File: src/rtl/col_addr_skid_buf_pkg.sv
// rtl/col_addr_skid_buf_pkg.sv - shared types and constants for the SCU.memShare() column-address skid buffer
//
// Purpose: holds the skid FSM state type, the column-address type and the
//          allocation-sequence counter width used by col_addr_skid_buf and alloc_seq_cnt.
// Ports:   none (package).
package memShare_pkg;

  localparam int LANE_NUM_DEF          = 4;
  localparam int ADDR_W                = 5;
  localparam int MAX_ALLOC_SEQ_NUM_DEF = 2;
  localparam int CNT_W_DEF             = 8;

  // The counter must hold MAX_ALLOC_SEQ_NUM+1 so an over-limit accept is still
  // distinguishable from a legal one.
  function automatic int seqCntWidth(input int maxSeq);
    return (maxSeq + 2 > 2) ? $clog2(maxSeq + 2) : 1;
  endfunction

  localparam int SEQ_CNT_W = seqCntWidth(MAX_ALLOC_SEQ_NUM_DEF);

  typedef enum logic [1:0] {EMPTY, MAIN, FULL} skid_state_t;

  typedef logic [ADDR_W-1:0] col_addr_t;

endpackage

File: src/rtl/col_addr_skid_buf_if.sv
// rtl/col_addr_skid_buf_if.sv - upstream/downstream column-address handshake bundle
//
// Purpose: groups the request-generator side (col_addr_i/vld_i/rdy_o) and the
//          shared-memory-port side (col_addr_o/vld_o/rdy_i) of the skid buffer.
// Modports:
//   master - the environment: drives col_addr_i, col_addr_vld_i, col_addr_rdy_i
//   slave  - the skid buffer: drives col_addr_o, col_addr_vld_o, col_addr_rdy_o
interface col_addr_skid_buf_if #(
  parameter int LANE_NUM = 4,
  parameter int ADDR_W   = 5
);

  logic [LANE_NUM*ADDR_W-1:0] col_addr_i;
  logic                       col_addr_vld_i;
  logic                       col_addr_rdy_o;
  logic [LANE_NUM*ADDR_W-1:0] col_addr_o;
  logic                       col_addr_vld_o;
  logic                       col_addr_rdy_i;

  modport master (
    output col_addr_i,
    output col_addr_vld_i,
    output col_addr_rdy_i,
    input  col_addr_rdy_o,
    input  col_addr_o,
    input  col_addr_vld_o
  );

  modport slave (
    input  col_addr_i,
    input  col_addr_vld_i,
    input  col_addr_rdy_i,
    output col_addr_rdy_o,
    output col_addr_o,
    output col_addr_vld_o
  );

endinterface

File: src/rtl/col_addr_skid_buf_alloc_seq_cnt.sv
// rtl/col_addr_skid_buf_alloc_seq_cnt.sv - allocation-sequence counter for one memShare() pipeline cycle
//
// Purpose: counts accepted addresses inside a pipeline cycle, reloads on
//          pipeCycle_begin and flags an accept that exceeds MAX_ALLOC_SEQ_NUM.
// Ports:
//   sys_clk        in   clock
//   rstn           in   synchronous active-low reset
//   accept         in   an address is accepted this cycle
//   pipeCycleBegin in   first cycle of a pipeline cycle
//   seqOvf         out  combinational: this cycle's accept breaks the sequence limit
module alloc_seq_cnt
  import memShare_pkg::*;
#(
  parameter int MAX_ALLOC_SEQ_NUM = MAX_ALLOC_SEQ_NUM_DEF
) (
  input  logic sys_clk,
  input  logic rstn,
  input  logic accept,
  input  logic pipeCycleBegin,
  output logic seqOvf
);

  localparam int CW = seqCntWidth(MAX_ALLOC_SEQ_NUM);
  localparam logic [CW-1:0] MAX_VAL = CW'(MAX_ALLOC_SEQ_NUM);
  localparam logic [CW-1:0] SAT_VAL = CW'(MAX_ALLOC_SEQ_NUM + 1);

  logic [CW-1:0] seqCnt;

  // The begin cycle counts as the first of the new sequence, so an accept
  // there can only overflow a zero limit.
  always_comb begin
    seqOvf = 1'b0;
    if (accept) begin
      if (pipeCycleBegin) seqOvf = (MAX_ALLOC_SEQ_NUM < 1);
      else                seqOvf = (seqCnt >= MAX_VAL);
    end
  end

  always_ff @(posedge sys_clk) begin
    if (!rstn) begin
      seqCnt <= '0;
    end else if (pipeCycleBegin) begin
      seqCnt <= accept ? CW'(1) : '0;
    end else if (accept && (seqCnt != SAT_VAL)) begin
      seqCnt <= seqCnt + 1'b1;
    end
  end

endmodule

File: src/rtl/col_addr_skid_buf.sv
// rtl/col_addr_skid_buf.sv - column-address skid buffer feeding the shared-memory port
//
// Purpose: two-entry (main + skid) in-order buffer; isColAddr_skid_i holds the
//          output and parks the arriving address in the skid register.
// Build option: SKID_BUF_STALL_CNT_EN - when defined, stall_cnt_o counts cycles
//               spent in FULL (saturating); otherwise it is tied to 0.
// Ports:
//   sys_clk           in   clock
//   rstn              in   synchronous active-low reset
//   bus               if   slave modport: col_addr_i/vld_i/rdy_o, col_addr_o/vld_o/rdy_i
//   isColAddr_skid_i  in   1 = hold output this cycle
//   pipeCycle_begin_i in   first cycle of a pipeline cycle
//   skid_occupied_o   out  skid register holds data
//   seq_err_o         out  sticky protocol error
//   stall_cnt_o       out  cycles spent in FULL
module col_addr_skid_buf
  import memShare_pkg::*;
#(
  parameter int LANE_NUM          = LANE_NUM_DEF,
  parameter int ADDR_W            = 5,
  parameter int MAX_ALLOC_SEQ_NUM = MAX_ALLOC_SEQ_NUM_DEF,
  parameter int CNT_W             = CNT_W_DEF
) (
  input  logic                 sys_clk,
  input  logic                 rstn,
  col_addr_skid_buf_if.slave   bus,
  input  logic                 isColAddr_skid_i,
  input  logic                 pipeCycle_begin_i,
  output logic                 skid_occupied_o,
  output logic                 seq_err_o,
  output logic [CNT_W-1:0]     stall_cnt_o
);

  localparam int DW = LANE_NUM * ADDR_W;

  skid_state_t   state;
  skid_state_t   nextState;
  logic [DW-1:0] mainReg;
  logic [DW-1:0] skidReg;
  logic          rdyReg;
  logic          errReg;

  logic accept;
  logic pop;
  logic overflow;
  logic seqOvf;
  logic rule3Err;

  assign accept   = bus.col_addr_vld_i & rdyReg;
  assign pop      = (state != EMPTY) & bus.col_addr_rdy_i & ~isColAddr_skid_i;
  // Offered while not ready: the address is dropped and flagged.
  assign overflow = bus.col_addr_vld_i & ~rdyReg;
  // The skid selector must never coincide with a pipeline-cycle start.
  assign rule3Err = isColAddr_skid_i & pipeCycle_begin_i;

  alloc_seq_cnt #(
    .MAX_ALLOC_SEQ_NUM (MAX_ALLOC_SEQ_NUM)
  ) u_alloc_seq_cnt (
    .sys_clk        (sys_clk),
    .rstn           (rstn),
    .accept         (accept),
    .pipeCycleBegin (pipeCycle_begin_i),
    .seqOvf         (seqOvf)
  );

  always_comb begin
    nextState = state;
    case (state)
      EMPTY: if (accept) nextState = MAIN;
      MAIN: begin
        if (accept && !pop)      nextState = FULL;
        else if (!accept && pop) nextState = EMPTY;
      end
      FULL:    if (pop) nextState = MAIN;
      default: nextState = EMPTY;
    endcase
  end

  always_ff @(posedge sys_clk) begin
    if (!rstn) begin
      state   <= EMPTY;
      mainReg <= '0;
      skidReg <= '0;
      rdyReg  <= 1'b1;
      errReg  <= 1'b0;
    end else begin
      state <= nextState;
      // Ready is registered from the next state so FULL never sees an accept.
      rdyReg <= (nextState != FULL);
      case (state)
        EMPTY: if (accept) mainReg <= bus.col_addr_i;
        MAIN: begin
          // Accept with pop replaces main directly; the skid stays unused.
          if (accept && pop) mainReg <= bus.col_addr_i;
          else if (accept)   skidReg <= bus.col_addr_i;
        end
        FULL:    if (pop) mainReg <= skidReg;
        default: ;
      endcase
      if (overflow || seqOvf || rule3Err) errReg <= 1'b1;
    end
  end

  assign bus.col_addr_o     = mainReg;
  assign bus.col_addr_vld_o = (state != EMPTY);
  assign bus.col_addr_rdy_o = rdyReg;
  assign skid_occupied_o    = (state == FULL);
  assign seq_err_o          = errReg;

`ifdef SKID_BUF_STALL_CNT_EN
  logic [CNT_W-1:0] stallCnt;

  always_ff @(posedge sys_clk) begin
    if (!rstn) begin
      stallCnt <= '0;
    end else if ((state == FULL) && (stallCnt != {CNT_W{1'b1}})) begin
      stallCnt <= stallCnt + 1'b1;
    end
  end

  assign stall_cnt_o = stallCnt;
`else
  assign stall_cnt_o = '0;
`endif

endmodule

File: src/flat_wrapper.sv
// flat-port wrapper written by rule: the top's interface ports become plain ports
module col_addr_skid_buf_flat import memShare_pkg::*;
#(
  parameter int LANE_NUM          = LANE_NUM_DEF,
  parameter int ADDR_W            = 5,
  parameter int MAX_ALLOC_SEQ_NUM = MAX_ALLOC_SEQ_NUM_DEF,
  parameter int CNT_W             = CNT_W_DEF
)
  (sys_clk, rstn, isColAddr_skid_i, pipeCycle_begin_i, skid_occupied_o, seq_err_o, stall_cnt_o, bus_col_addr_i, bus_col_addr_vld_i, bus_col_addr_rdy_i, bus_col_addr_rdy_o, bus_col_addr_o, bus_col_addr_vld_o);
  col_addr_skid_buf_if #(.LANE_NUM(LANE_NUM), .ADDR_W(ADDR_W)) bus_i ();
  input  logic sys_clk;
  input  logic rstn;
  input  logic isColAddr_skid_i;
  input  logic pipeCycle_begin_i;
  output logic skid_occupied_o;
  output logic seq_err_o;
  output logic [CNT_W-1:0] stall_cnt_o;
  input wire logic [$bits(bus_i.col_addr_i)-1:0] bus_col_addr_i;
  input wire logic [$bits(bus_i.col_addr_vld_i)-1:0] bus_col_addr_vld_i;
  input wire logic [$bits(bus_i.col_addr_rdy_i)-1:0] bus_col_addr_rdy_i;
  output wire logic [$bits(bus_i.col_addr_rdy_o)-1:0] bus_col_addr_rdy_o;
  output wire logic [$bits(bus_i.col_addr_o)-1:0] bus_col_addr_o;
  output wire logic [$bits(bus_i.col_addr_vld_o)-1:0] bus_col_addr_vld_o;
  assign bus_i.col_addr_i = bus_col_addr_i;
  assign bus_i.col_addr_vld_i = bus_col_addr_vld_i;
  assign bus_i.col_addr_rdy_i = bus_col_addr_rdy_i;
  assign bus_col_addr_rdy_o = bus_i.col_addr_rdy_o;
  assign bus_col_addr_o = bus_i.col_addr_o;
  assign bus_col_addr_vld_o = bus_i.col_addr_vld_o;
  col_addr_skid_buf #(.LANE_NUM(LANE_NUM), .ADDR_W(ADDR_W), .MAX_ALLOC_SEQ_NUM(MAX_ALLOC_SEQ_NUM), .CNT_W(CNT_W)) u_core (.sys_clk(sys_clk), .rstn(rstn), .bus(bus_i), .isColAddr_skid_i(isColAddr_skid_i), .pipeCycle_begin_i(pipeCycle_begin_i), .skid_occupied_o(skid_occupied_o), .seq_err_o(seq_err_o), .stall_cnt_o(stall_cnt_o));
endmodule
File: config.mk
export PLATFORM = asap7
export DESIGN_NAME = col_addr_skid_buf_flat
export DESIGN_NICKNAME = d
export VERILOG_FILES = /design/src/rtl/col_addr_skid_buf_pkg.sv /design/src/rtl/col_addr_skid_buf_if.sv /design/src/rtl/col_addr_skid_buf_alloc_seq_cnt.sv /design/src/rtl/col_addr_skid_buf.sv /design/src/flat_wrapper.sv
export SDC_FILE = /design/constraint.sdc
export NUM_CORES = 1
export LEC_CHECK = 0
export BUFFER_PORTS_ARGS = -buffer_cell BUFx2_ASAP7_75t_R
export CAP_MARGIN = 20
export CORE_MARGIN = 3
export CORE_UTILIZATION = 40
export CORNER = BC
export CTS_CLUSTER_DIAMETER = 50
export CTS_CLUSTER_SIZE = 40
export DETAILED_ROUTE_END_ITERATION = 8
export GPL_ROUTABILITY_DRIVEN = 0
export SLEW_MARGIN = 20
export SYNTH_ARGS = -nofsm -noshare
export SYNTH_HDL_FRONTEND = slang
export SYNTH_SLANG_ARGS = --single-unit
File: constraint.sdc
# times in ps, capacitances in fF
create_clock -name sys_clk -period 370 [get_ports sys_clk]
set_clock_uncertainty 5 [all_clocks]
set_input_delay 74 -clock sys_clk [delete_from_list [all_inputs] [get_ports sys_clk]]
set_output_delay 74 -clock sys_clk [all_outputs]
set_load 1 [all_outputs]
==> results.tsv, run 1 <==
stage	metric	value	unit
finish	P&R area growth vs syn	11.2	%
detailed_routing	vias per std cell	6.93	
placement	dpl hpwl	594	um
global_route	largest net degree at the start of global routing	68	
setup_path	critical path class	register to register	
clocking	setup bufs post-CTS	0	
finish	commonest non-fill, non-tap cell in the layout	OA211x2	
placement	worst slack, placed	66.7	ps
detailed_routing	M2 wire length	338	um
timing	final worst path period share	76.9	%
clocking	post_cts resized	0	
setup_path	Startpoint Class	register	
global_route	vias in the first global route	2466	
finish	sequential cell area	13.4	sq um
placement	Port-buffer cells	49	
pwr	Lkg Pwr	25.0	nW
detailed_routing	total wire length	879	um
detailed_routing	uppermost layer routed	M5	
clocking	Clk Latency, worst-skew pair	40	ps
pwr	Pwr Total	0.438	mW
die	# IOs	58	
global_route	wire length of the first global-routing pass	1320	um
detailed_routing	DRT antenna net count	0	
detailed_routing	wire per inst	2.23	um
setup_path	largest fanout on the critical path	22	
finish	fraction of layout cells with a size suffix above 1	48.0	%
logic_synthesis	largest cells by area after synthesis	DFFHQNx1 (38%), OA211x2 (20%), OR3x1 (10%)	
timing	crit path time final	285	ps
timing	endpoints failing setup	0	
setup_path	Critical Path AT	320	ps
detailed_routing	DR vias	2736	
timing	crit path setup slack, layout	85.3	ps
finish	fin cells	395	
die	Starting Density	42.4	%
setup_path	Critical Path Max Stage Delay	65	ps
pwr	power density over cell area	11200	nW/um^2
clocking	clock slew at the register clock pins of the worst setup and hold paths	31	ps
die	die area	237	sq um
finish	Fillers	474	
detailed_routing	initial DRC count	102	
detailed_routing	DRT Pass-1 Iters	3	
timing	final-report hold violation count	0	
finish	Nets	354	
logic_synthesis	area leader, netlist	DFFHQNx1	
logic_synthesis	Top FF cell, synth	DFFHQNx1	
timing	Slew @ Worst Pin	154	ps
finish	area occupied by multi-input gates	16.7	sq um
logic_synthesis	top cell type's share of synthesized area	38.0	%
setup_path	WP data required	405	ps
setup_path	slowest CP cell	OAI21x1	
logic_synthesis	register area share after synthesis	38.0	%
die	Die Wd	15.4	um
timing	RSZ-0062 raised after global routing	no	
worst_hold_path	type of the most critical hold path	register to register	
global_route	GRT overflow	0	
timing	Slew Limit Headroom	51.9	%
clocking	htree depth	2	
die	Core Box Area	83.2	sq um
logic_synthesis	area of the mapped netlist	35.3	sq um
global_route	Tot GR Track Use	4.40	%
timing	final slew viol count	0	
die	site row count	33	
clocking	CTS buffer count	5	
detailed_routing	M3 WL	378	um
logic_synthesis	Synth warnings	1	
clocking	clk buf depth	2	
placement	dpl cells	387	
setup_path	endpoint type of the worst setup path	register	
flow_run	MaxCap Viol Count	0	
finish	most frequent cells in the layout	OA211x2 (60), BUFx2 (55), INVx1 (48)	
pwr	Worst VDD drop	2.93	mV
detailed_routing	M4 routed WL	113	um
clocking	Root Buffer	BUFx2	
finish	post-layout util	47.1	%
logic_synthesis	unique cell type count in the Yosys netlist	21	
timing	Peak Freq	3510	MHz
logic_synthesis	Synth Instances	298	
setup_path	Critical Path, Cell by Cell	INVx1 -> OR4x1 -> OAI21x1 -> AO21x2	
die	Die H	15.4	um
logic_synthesis	ys async rst share	0	%
detailed_routing	DR DRC count	0	
clocking	TritonCTS clock tree	built	
logic_synthesis	Synth Register Bits	46	
finish	post-route cell area	39.2	sq um
logic_synthesis	Syn Area/Cell	0.118	sq um
placement	dpl cell area	38.4	sq um
timing	TNS Setup	0	ps
clocking	hold buffers post-CTS	0	
timing	WHS	42.1	ps
clocking	TritonCTS Sinks	46	
run_status	status	completed	
finish	Ant. Diodes	0	
logic make-up after synthesis:
| group | Yosys count | synth area share, % |
|---|---|---|
| simple gates | 74 | 18.5 |
| other cells | 1 | 0.124 |
| compound gates | 92 | 28.9 |
| buf+inv | 85 | 14.4 |
| flops | 46 | 38.0 |
where the power goes:
part | total (mW) | leakage [nW] | internal (mW) | switching (mW)
Clock | 0.109 | 0.576 | 0.0467 | 0.0622
Sequential | 0.219 | 7.46 | 0.212 | 0.00677
Combinational | 0.111 | 17.0 | 0.0544 | 0.0563
Total | 0.438 | 25.0 | 0.313 | 0.125
cells in the mapped netlist, types with 2 or more instances:
master and n:
AND2x2 23, AND3x1 2, AO21x1 12, AO21x2 11, BUFx2 28, BUFx3 5, BUFx6f 3, DFFHQNx1 46
INVx1 48, NAND2x1 3, OA211x2 60, OA21x2 3, OAI21x1 4, OR3x1 42, OR4x1 2
flip-flops by register name, summed over array words and instances (netlist names):
register	flops
u_core.seq_err_o	1
u_core.bus.col_addr_rdy_o	1
u_core.bus.col_addr_o	20
u_core.u_alloc_seq_cnt.seqCnt	2
u_core.skidReg	20
u_core.state	2
critical path: cells and delay by family, from the launching register on:
family	cells	cell delay (ps)
AOI/OAI and AO/OA	2	100
buffers and inverters	1	61
DFF	1	52
and+or+nand+nor	1	58
path summary, 6_finish.rpt:
check                                                startpoint                                       endpoint  slack, ps  cells after the start
setup reg to reg                     u_core.state[0]$_SDFF_PN0_         u_core.bus.col_addr_o[14]$_SDFFE_PN0P_         85                      4
hold / removal    u_core.u_alloc_seq_cnt.seqCnt[1]$_SDFFE_PN0P_  u_core.u_alloc_seq_cnt.seqCnt[1]$_SDFFE_PN0P_         42                      2
setup / recovery                     u_core.state[0]$_SDFF_PN0_         u_core.bus.col_addr_o[14]$_SDFFE_PN0P_         85                      4
hold reg to reg   u_core.u_alloc_seq_cnt.seqCnt[1]$_SDFFE_PN0P_  u_core.u_alloc_seq_cnt.seqCnt[1]$_SDFFE_PN0P_         42                      2
final cells by class:
type / count / area share (%)
tie cells: 8 / 0.893
well taps: 66 / 4.91
clock buffers: 8 / 2.01
multi-input cells: 166 / 42.7
flip-flops and latches: 46 / 34.2
inverters: 49 / 5.51
repair buffers: 52 / 9.78
layer usage:
layer  global-route usage [%]  up-vias
M1                          -     1065
M2                       9.33     1484
M3                       7.92      154
M4                       2.67       33
M5                       1.66        0
M6                          0        0
M7                          0        -
No activity file was read; power rests on OpenSTA's default activity.
==> run 2: changes to the inputs <==
--- a/config.mk
+++ b/config.mk
@@ -14,6 +14,7 @@
 export CTS_CLUSTER_SIZE = 40
 export DETAILED_ROUTE_END_ITERATION = 8
 export GPL_ROUTABILITY_DRIVEN = 0
+export PLACE_DENSITY = 0.65
 export SLEW_MARGIN = 20
 export SYNTH_ARGS = -nofsm -noshare
 export SYNTH_HDL_FRONTEND = slang
==> constraint.sdc (replaced) <==
# times in ps, capacitances in fF
create_clock -name sys_clk -period 250 [get_ports sys_clk]
set_clock_uncertainty 5 [all_clocks]
set_input_delay 50 -clock sys_clk [delete_from_list [all_inputs] [get_ports sys_clk]]
set_output_delay 50 -clock sys_clk [all_outputs]
set_load 1 [all_outputs]
==> results.tsv, run 2 (synthesized netlist as in run 1, its figures left out) <==
stage	metric	value	unit
run_status	status	completed	
setup_path	slowest CP cell	DFFHQNx1	
timing	endpoints failing setup	0	
clocking	Root Buffer	BUFx2	
setup_path	Startpoint Class	register	
setup_path	Critical Path Max Stage Delay	52	ps
clocking	hold buffers post-CTS	0	
clocking	Clk Latency, worst-skew pair	41	ps
pwr	sw frac	28.7	%
timing	Slew @ Worst Pin	58.6	ps
global_route	largest net degree at the start of global routing	28	
setup_path	largest fanout on the critical path	22	
pwr	Worst VDD drop	4.31	mV
die	# IOs	58	
placement	dpl cells	397	
pwr	Clk pwr share	22.9	%
detailed_routing	M4 routed WL	107	um
clocking	htree depth	2	
finish	P&R area growth vs syn	13.6	%
timing	final-report hold violation count	0	
detailed_routing	DR vias	2691	
global_route	wire length of the first global-routing pass	1280	um
finish	Ant. Diodes	0	
detailed_routing	M2 wire length	314	um
finish	fin cells	405	
clocking	CTS buffer count	5	
pwr	P_sw	0.183	mW
global_route	Tot GR Track Use	4.22	%
placement	dpl hpwl	623	um
timing	final worst path period share	86.0	%
die	Core Box Area	83.2	sq um
setup_path	reg2reg start	u_core.state[1]$_SDFF_PN0_	
worst_hold_path	type of the most critical hold path	input pin to register	
setup_path	endpoint type of the worst setup path	output port	
worst_hold_path	min-delay src	pipeCycle_begin_i	
die	die area	237	sq um
setup_path	WP data required	195	ps
detailed_routing	total wire length	843	um
detailed_routing	M3 WL	356	um
clocking	post_cts resized	0	
pwr	Comb power frac	26.7	%
timing	crit path time final	215	ps
clocking	TritonCTS clock tree	built	
placement	worst slack, placed	50.7	ps
finish	fraction of layout cells with a size suffix above 1	49.6	%
timing	final slew viol count	0	
finish	post-layout util	48.1	%
placement	Port-buffer cells	49	
detailed_routing	vias per std cell	6.64	
pwr	Lkg Pwr	25.8	nW
setup_path	Critical Path, Cell by Cell	AND2x2 -> BUFx2	
global_route	vias in the first global route	2461	
die	site row count	33	
detailed_routing	initial DRC count	110	
setup_path	critical path class	register to output port	
global_route	GRT overflow	0	
flow_run	MaxCap Viol Count	0	
clocking	setup bufs post-CTS	0	
setup_path	crit path launch	u_core.state[0]$_SDFF_PN0_	
timing	Slew Limit Headroom	81.7	%
detailed_routing	DR DRC count	0	
die	Die Wd	15.4	um
finish	most frequent cells in the layout	OA211x2 (60), BUFx2 (54), INVx1 (48)	
clocking	clock slew at the register clock pins of the worst setup and hold paths	30	ps
finish	commonest non-fill, non-tap cell in the layout	OA211x2	
timing	crit path setup slack, layout	35.1	ps
clocking	TritonCTS Sinks	46	
timing	TNS Setup	0	ps
pwr	Int Pwr	0.455	mW
finish	post-route cell area	40.1	sq um
pwr	Seq pwr share	50.5	%
detailed_routing	DRT Pass-1 Iters	4	
timing	Peak Freq	4650	MHz
timing	RSZ-0062 raised after global routing	no	
detailed_routing	wire per inst	2.08	um
setup_path	Critical Path AT	160	ps
pwr	power density over cell area	16000	nW/um^2
placement	dpl cell area	39.3	sq um
finish	Nets	364	
die	Die H	15.4	um
clocking	clk buf depth	2	
detailed_routing	DRT antenna net count	0	
die	Starting Density	42.4	%
[run 2: cell count changes in the layout (fill, tap and decap cells not counted), sizes merged]
cell	change
BUF	+10
[run 2: cell type report]
type | instances | area (sq um)
tie | 8 | 0.350
clock buffer | 8 | 0.714
inverter | 49 | 2.16
timing repair buffer | 62 | 4.77
fill | 483 | 43.2
multi-input combinational | 166 | 16.7
sequential | 46 | 13.4
tap | 66 | 1.92
[run 2: stage by stage]
step                      hold slack (ps)  power [mW]
after floorplan                      39.4       0.470
after CTS                            20.1       0.644
final                                20.9       0.639
after global placement               40.5       0.505
after detailed placement             41.2       0.505
after global routing                 20.1       0.661
[run 2: layer usage]
layer | track usage (%) | share of wire [%] | vias up
M7 | 0 | 0 | -
M4 | 2.34 | 13 | 46
M2 | 8.96 | 37 | 1388
M1 | - | - | 1085
M5 | 2.00 | 7.6 | 0
M3 | 7.47 | 42 | 172
M6 | 0 | 0 | 0
[run 2: critical path: cells and delay by family, from the launching register on]
kind | cells | cell delay, ps
flops | 1 | 52
simple gates | 1 | 41
buf+inv | 1 | 24
[run 2: path summary, 6_finish.rpt]
kind / to / slack, ps / depth (start not counted)
min: u_core.u_alloc_seq_cnt.seqCnt[1]$_SDFFE_PN0P_ / 21 / 3
max: skid_occupied_o / 35 / 2
max reg2reg: u_core.bus.col_addr_o[17]$_SDFFE_PN0P_ / 48 / 5
min reg2reg: u_core.u_alloc_seq_cnt.seqCnt[1]$_SDFFE_PN0P_ / 42 / 2
[run 2: power by group through the flow]
stage	sequential (mW)	clock [mW]	combinational, mW
floorplan	0.333	0	0.137
global placement	0.333	0	0.172
detailed placement	0.333	0	0.172
CTS	0.322	0.149	0.172
global route	0.324	0.157	0.181
finish	0.322	0.146	0.171
==> run 3: changes to the inputs <==
--- a/config.mk
+++ b/config.mk
@@ -14,7 +14,7 @@
 export CTS_CLUSTER_SIZE = 40
 export DETAILED_ROUTE_END_ITERATION = 8
 export GPL_ROUTABILITY_DRIVEN = 0
-export PLACE_DENSITY = 0.65
+export PLACE_DENSITY = 0.73
 export SLEW_MARGIN = 20
 export SYNTH_ARGS = -nofsm -noshare
 export SYNTH_HDL_FRONTEND = slang
==> results.tsv, run 3 (synthesized netlist as in run 1, its figures left out) <==
stage	metric	value	unit
setup_path	endpoint type of the worst setup path	output port	
detailed_routing	wire per inst	2.06	um
finish	most frequent cells in the layout	OA211x2 (60), BUFx2 (54), INVx1 (48)	
global_route	wire length of the first global-routing pass	1270	um
detailed_routing	DRT Pass-1 Iters	4	
pwr	Comb power frac	26.9	%
die	Core Box Area	83.2	sq um
global_route	Tot GR Track Use	4.21	%
detailed_routing	DRT antenna net count	0	
placement	dpl hpwl	609	um
flow_run	MaxCap Viol Count	0	
finish	Ant. Diodes	0	
timing	Peak Freq	4660	MHz
pwr	Clk pwr share	21.8	%
pwr	Pwr Total	0.629	mW
finish	Nets	362	
global_route	vias in the first global route	2500	
placement	dpl cell area	39.2	sq um
setup_path	largest fanout on the critical path	22	
placement	dpl cells	395	
detailed_routing	DR vias	2712	
die	# IOs	58	
clocking	TritonCTS clock tree	built	
detailed_routing	M3 WL	365	um
finish	fin cells	403	
setup_path	WP data required	195	ps
pwr	Lkg Pwr	25.7	nW
setup_path	Startpoint Class	register	
die	Starting Density	42.4	%
placement	Port-buffer cells	49	
setup_path	Critical Path AT	159	ps
pwr	power density over cell area	15800	nW/um^2
detailed_routing	initial DRC count	100	
die	Die Wd	15.4	um
timing	final slew viol count	0	
timing	final worst path period share	85.8	%
die	site row count	33	
clocking	hold buffers post-CTS	0	
global_route	largest net degree at the start of global routing	28	
clocking	Root Buffer	BUFx2	
global_route	GRT overflow	0	
timing	Slew Limit Headroom	67.2	%
clocking	Clk Latency, worst-skew pair	42	ps
detailed_routing	M4 routed WL	123	um
run_status	status	completed	
timing	Slew @ Worst Pin	105	ps
clocking	TritonCTS Sinks	46	
clocking	htree depth	2	
pwr	Int Pwr	0.441	mW
pwr	Seq pwr share	51.3	%
clocking	setup bufs post-CTS	0	
finish	P&R area growth vs syn	13.0	%
timing	RSZ-0062 raised after global routing	no	
detailed_routing	total wire length	831	um
finish	fraction of layout cells with a size suffix above 1	49.3	%
clocking	clk buf depth	2	
clocking	CTS buffer count	5	
pwr	Worst VDD drop	3.78	mV
timing	TNS Setup	0	ps
finish	post-route cell area	39.8	sq um
die	Die H	15.4	um
timing	endpoints failing setup	0	
clocking	clock slew at the register clock pins of the worst setup and hold paths	34	ps
detailed_routing	M2 wire length	291	um
die	die area	237	sq um
pwr	sw frac	30.0	%
pwr	P_sw	0.189	mW
finish	Fillers	456	
detailed_routing	DR DRC count	0	
timing	final-report hold violation count	0	
setup_path	critical path class	register to output port	
detailed_routing	vias per std cell	6.73	
clocking	post_cts resized	0	
timing	crit path time final	214	ps
finish	commonest non-fill, non-tap cell in the layout	OA211x2	
worst_hold_path	type of the most critical hold path	input pin to register	
-- run 3: path summary, 6_finish.rpt --
path / start / end / slack (ps) / cells after the start
max: u_core.state[0]$_SDFF_PN0_ / skid_occupied_o / 36 / 2
min: pipeCycle_begin_i / u_core.u_alloc_seq_cnt.seqCnt[1]$_SDFFE_PN0P_ / 21 / 3
max reg2reg: u_core.state[0]$_SDFF_PN0_ / u_core.bus.col_addr_o[0]$_SDFFE_PN0P_ / 44 / 5
min reg2reg: u_core.u_alloc_seq_cnt.seqCnt[1]$_SDFFE_PN0P_ / u_core.u_alloc_seq_cnt.seqCnt[1]$_SDFFE_PN0P_ / 43 / 2
-- run 3: metrics by stage --
stage | setup slack, ps | hold slack [ps] | utilization, %
final | 35.5 | 21.0 | 47.9
after detailed placement | 41.4 | 41.3 | 47.1
after global placement | 43.1 | 40.6 | 47.1
after floorplan | 79.7 | 39.4 | -
after CTS | 32.9 | 20.4 | 47.9
after global routing | 26.4 | 20.6 | 47.9
-- run 3: power by group through the flow --
stage	sequential (mW)	combinational, mW	clock, mW
final	0.323	0.169	0.137
after global routing	0.324	0.180	0.145
after CTS	0.323	0.171	0.139
after detailed placement	0.334	0.170	0
after global placement	0.333	0.170	0
after floorplan	0.333	0.137	0
-- run 3: area by class of cell --
class                   instances  area [sq um]  area share (%)
well taps                      66          1.92            4.83
clock buffers                   6         0.481            1.21
tie cells                       8         0.350           0.878
inverters                      49          2.16            5.42
repair buffers                 60          4.65            11.7
flip-flops and latches         46          13.4            33.7
clock inverters                 2         0.146           0.366
multi-input cells             166          16.7            42.0
-- run 3: per-layer routing --
metal | vias to the layer above | share of wire, % | global-route usage, %
M7 | - | 0 | 0
M6 | 0 | 0 | 0
M5 | 0 | 6.1 | 1.62
M4 | 36 | 15 | 2.79
M3 | 170 | 44 | 7.69
M2 | 1425 | 35 | 8.55
M1 | 1081 | - | -
-- run 3: critical path, stage by stage, from the launching register on --
cell	delay, ps
DFFHQNx1	51
AND2x2	40
BUFx2	24
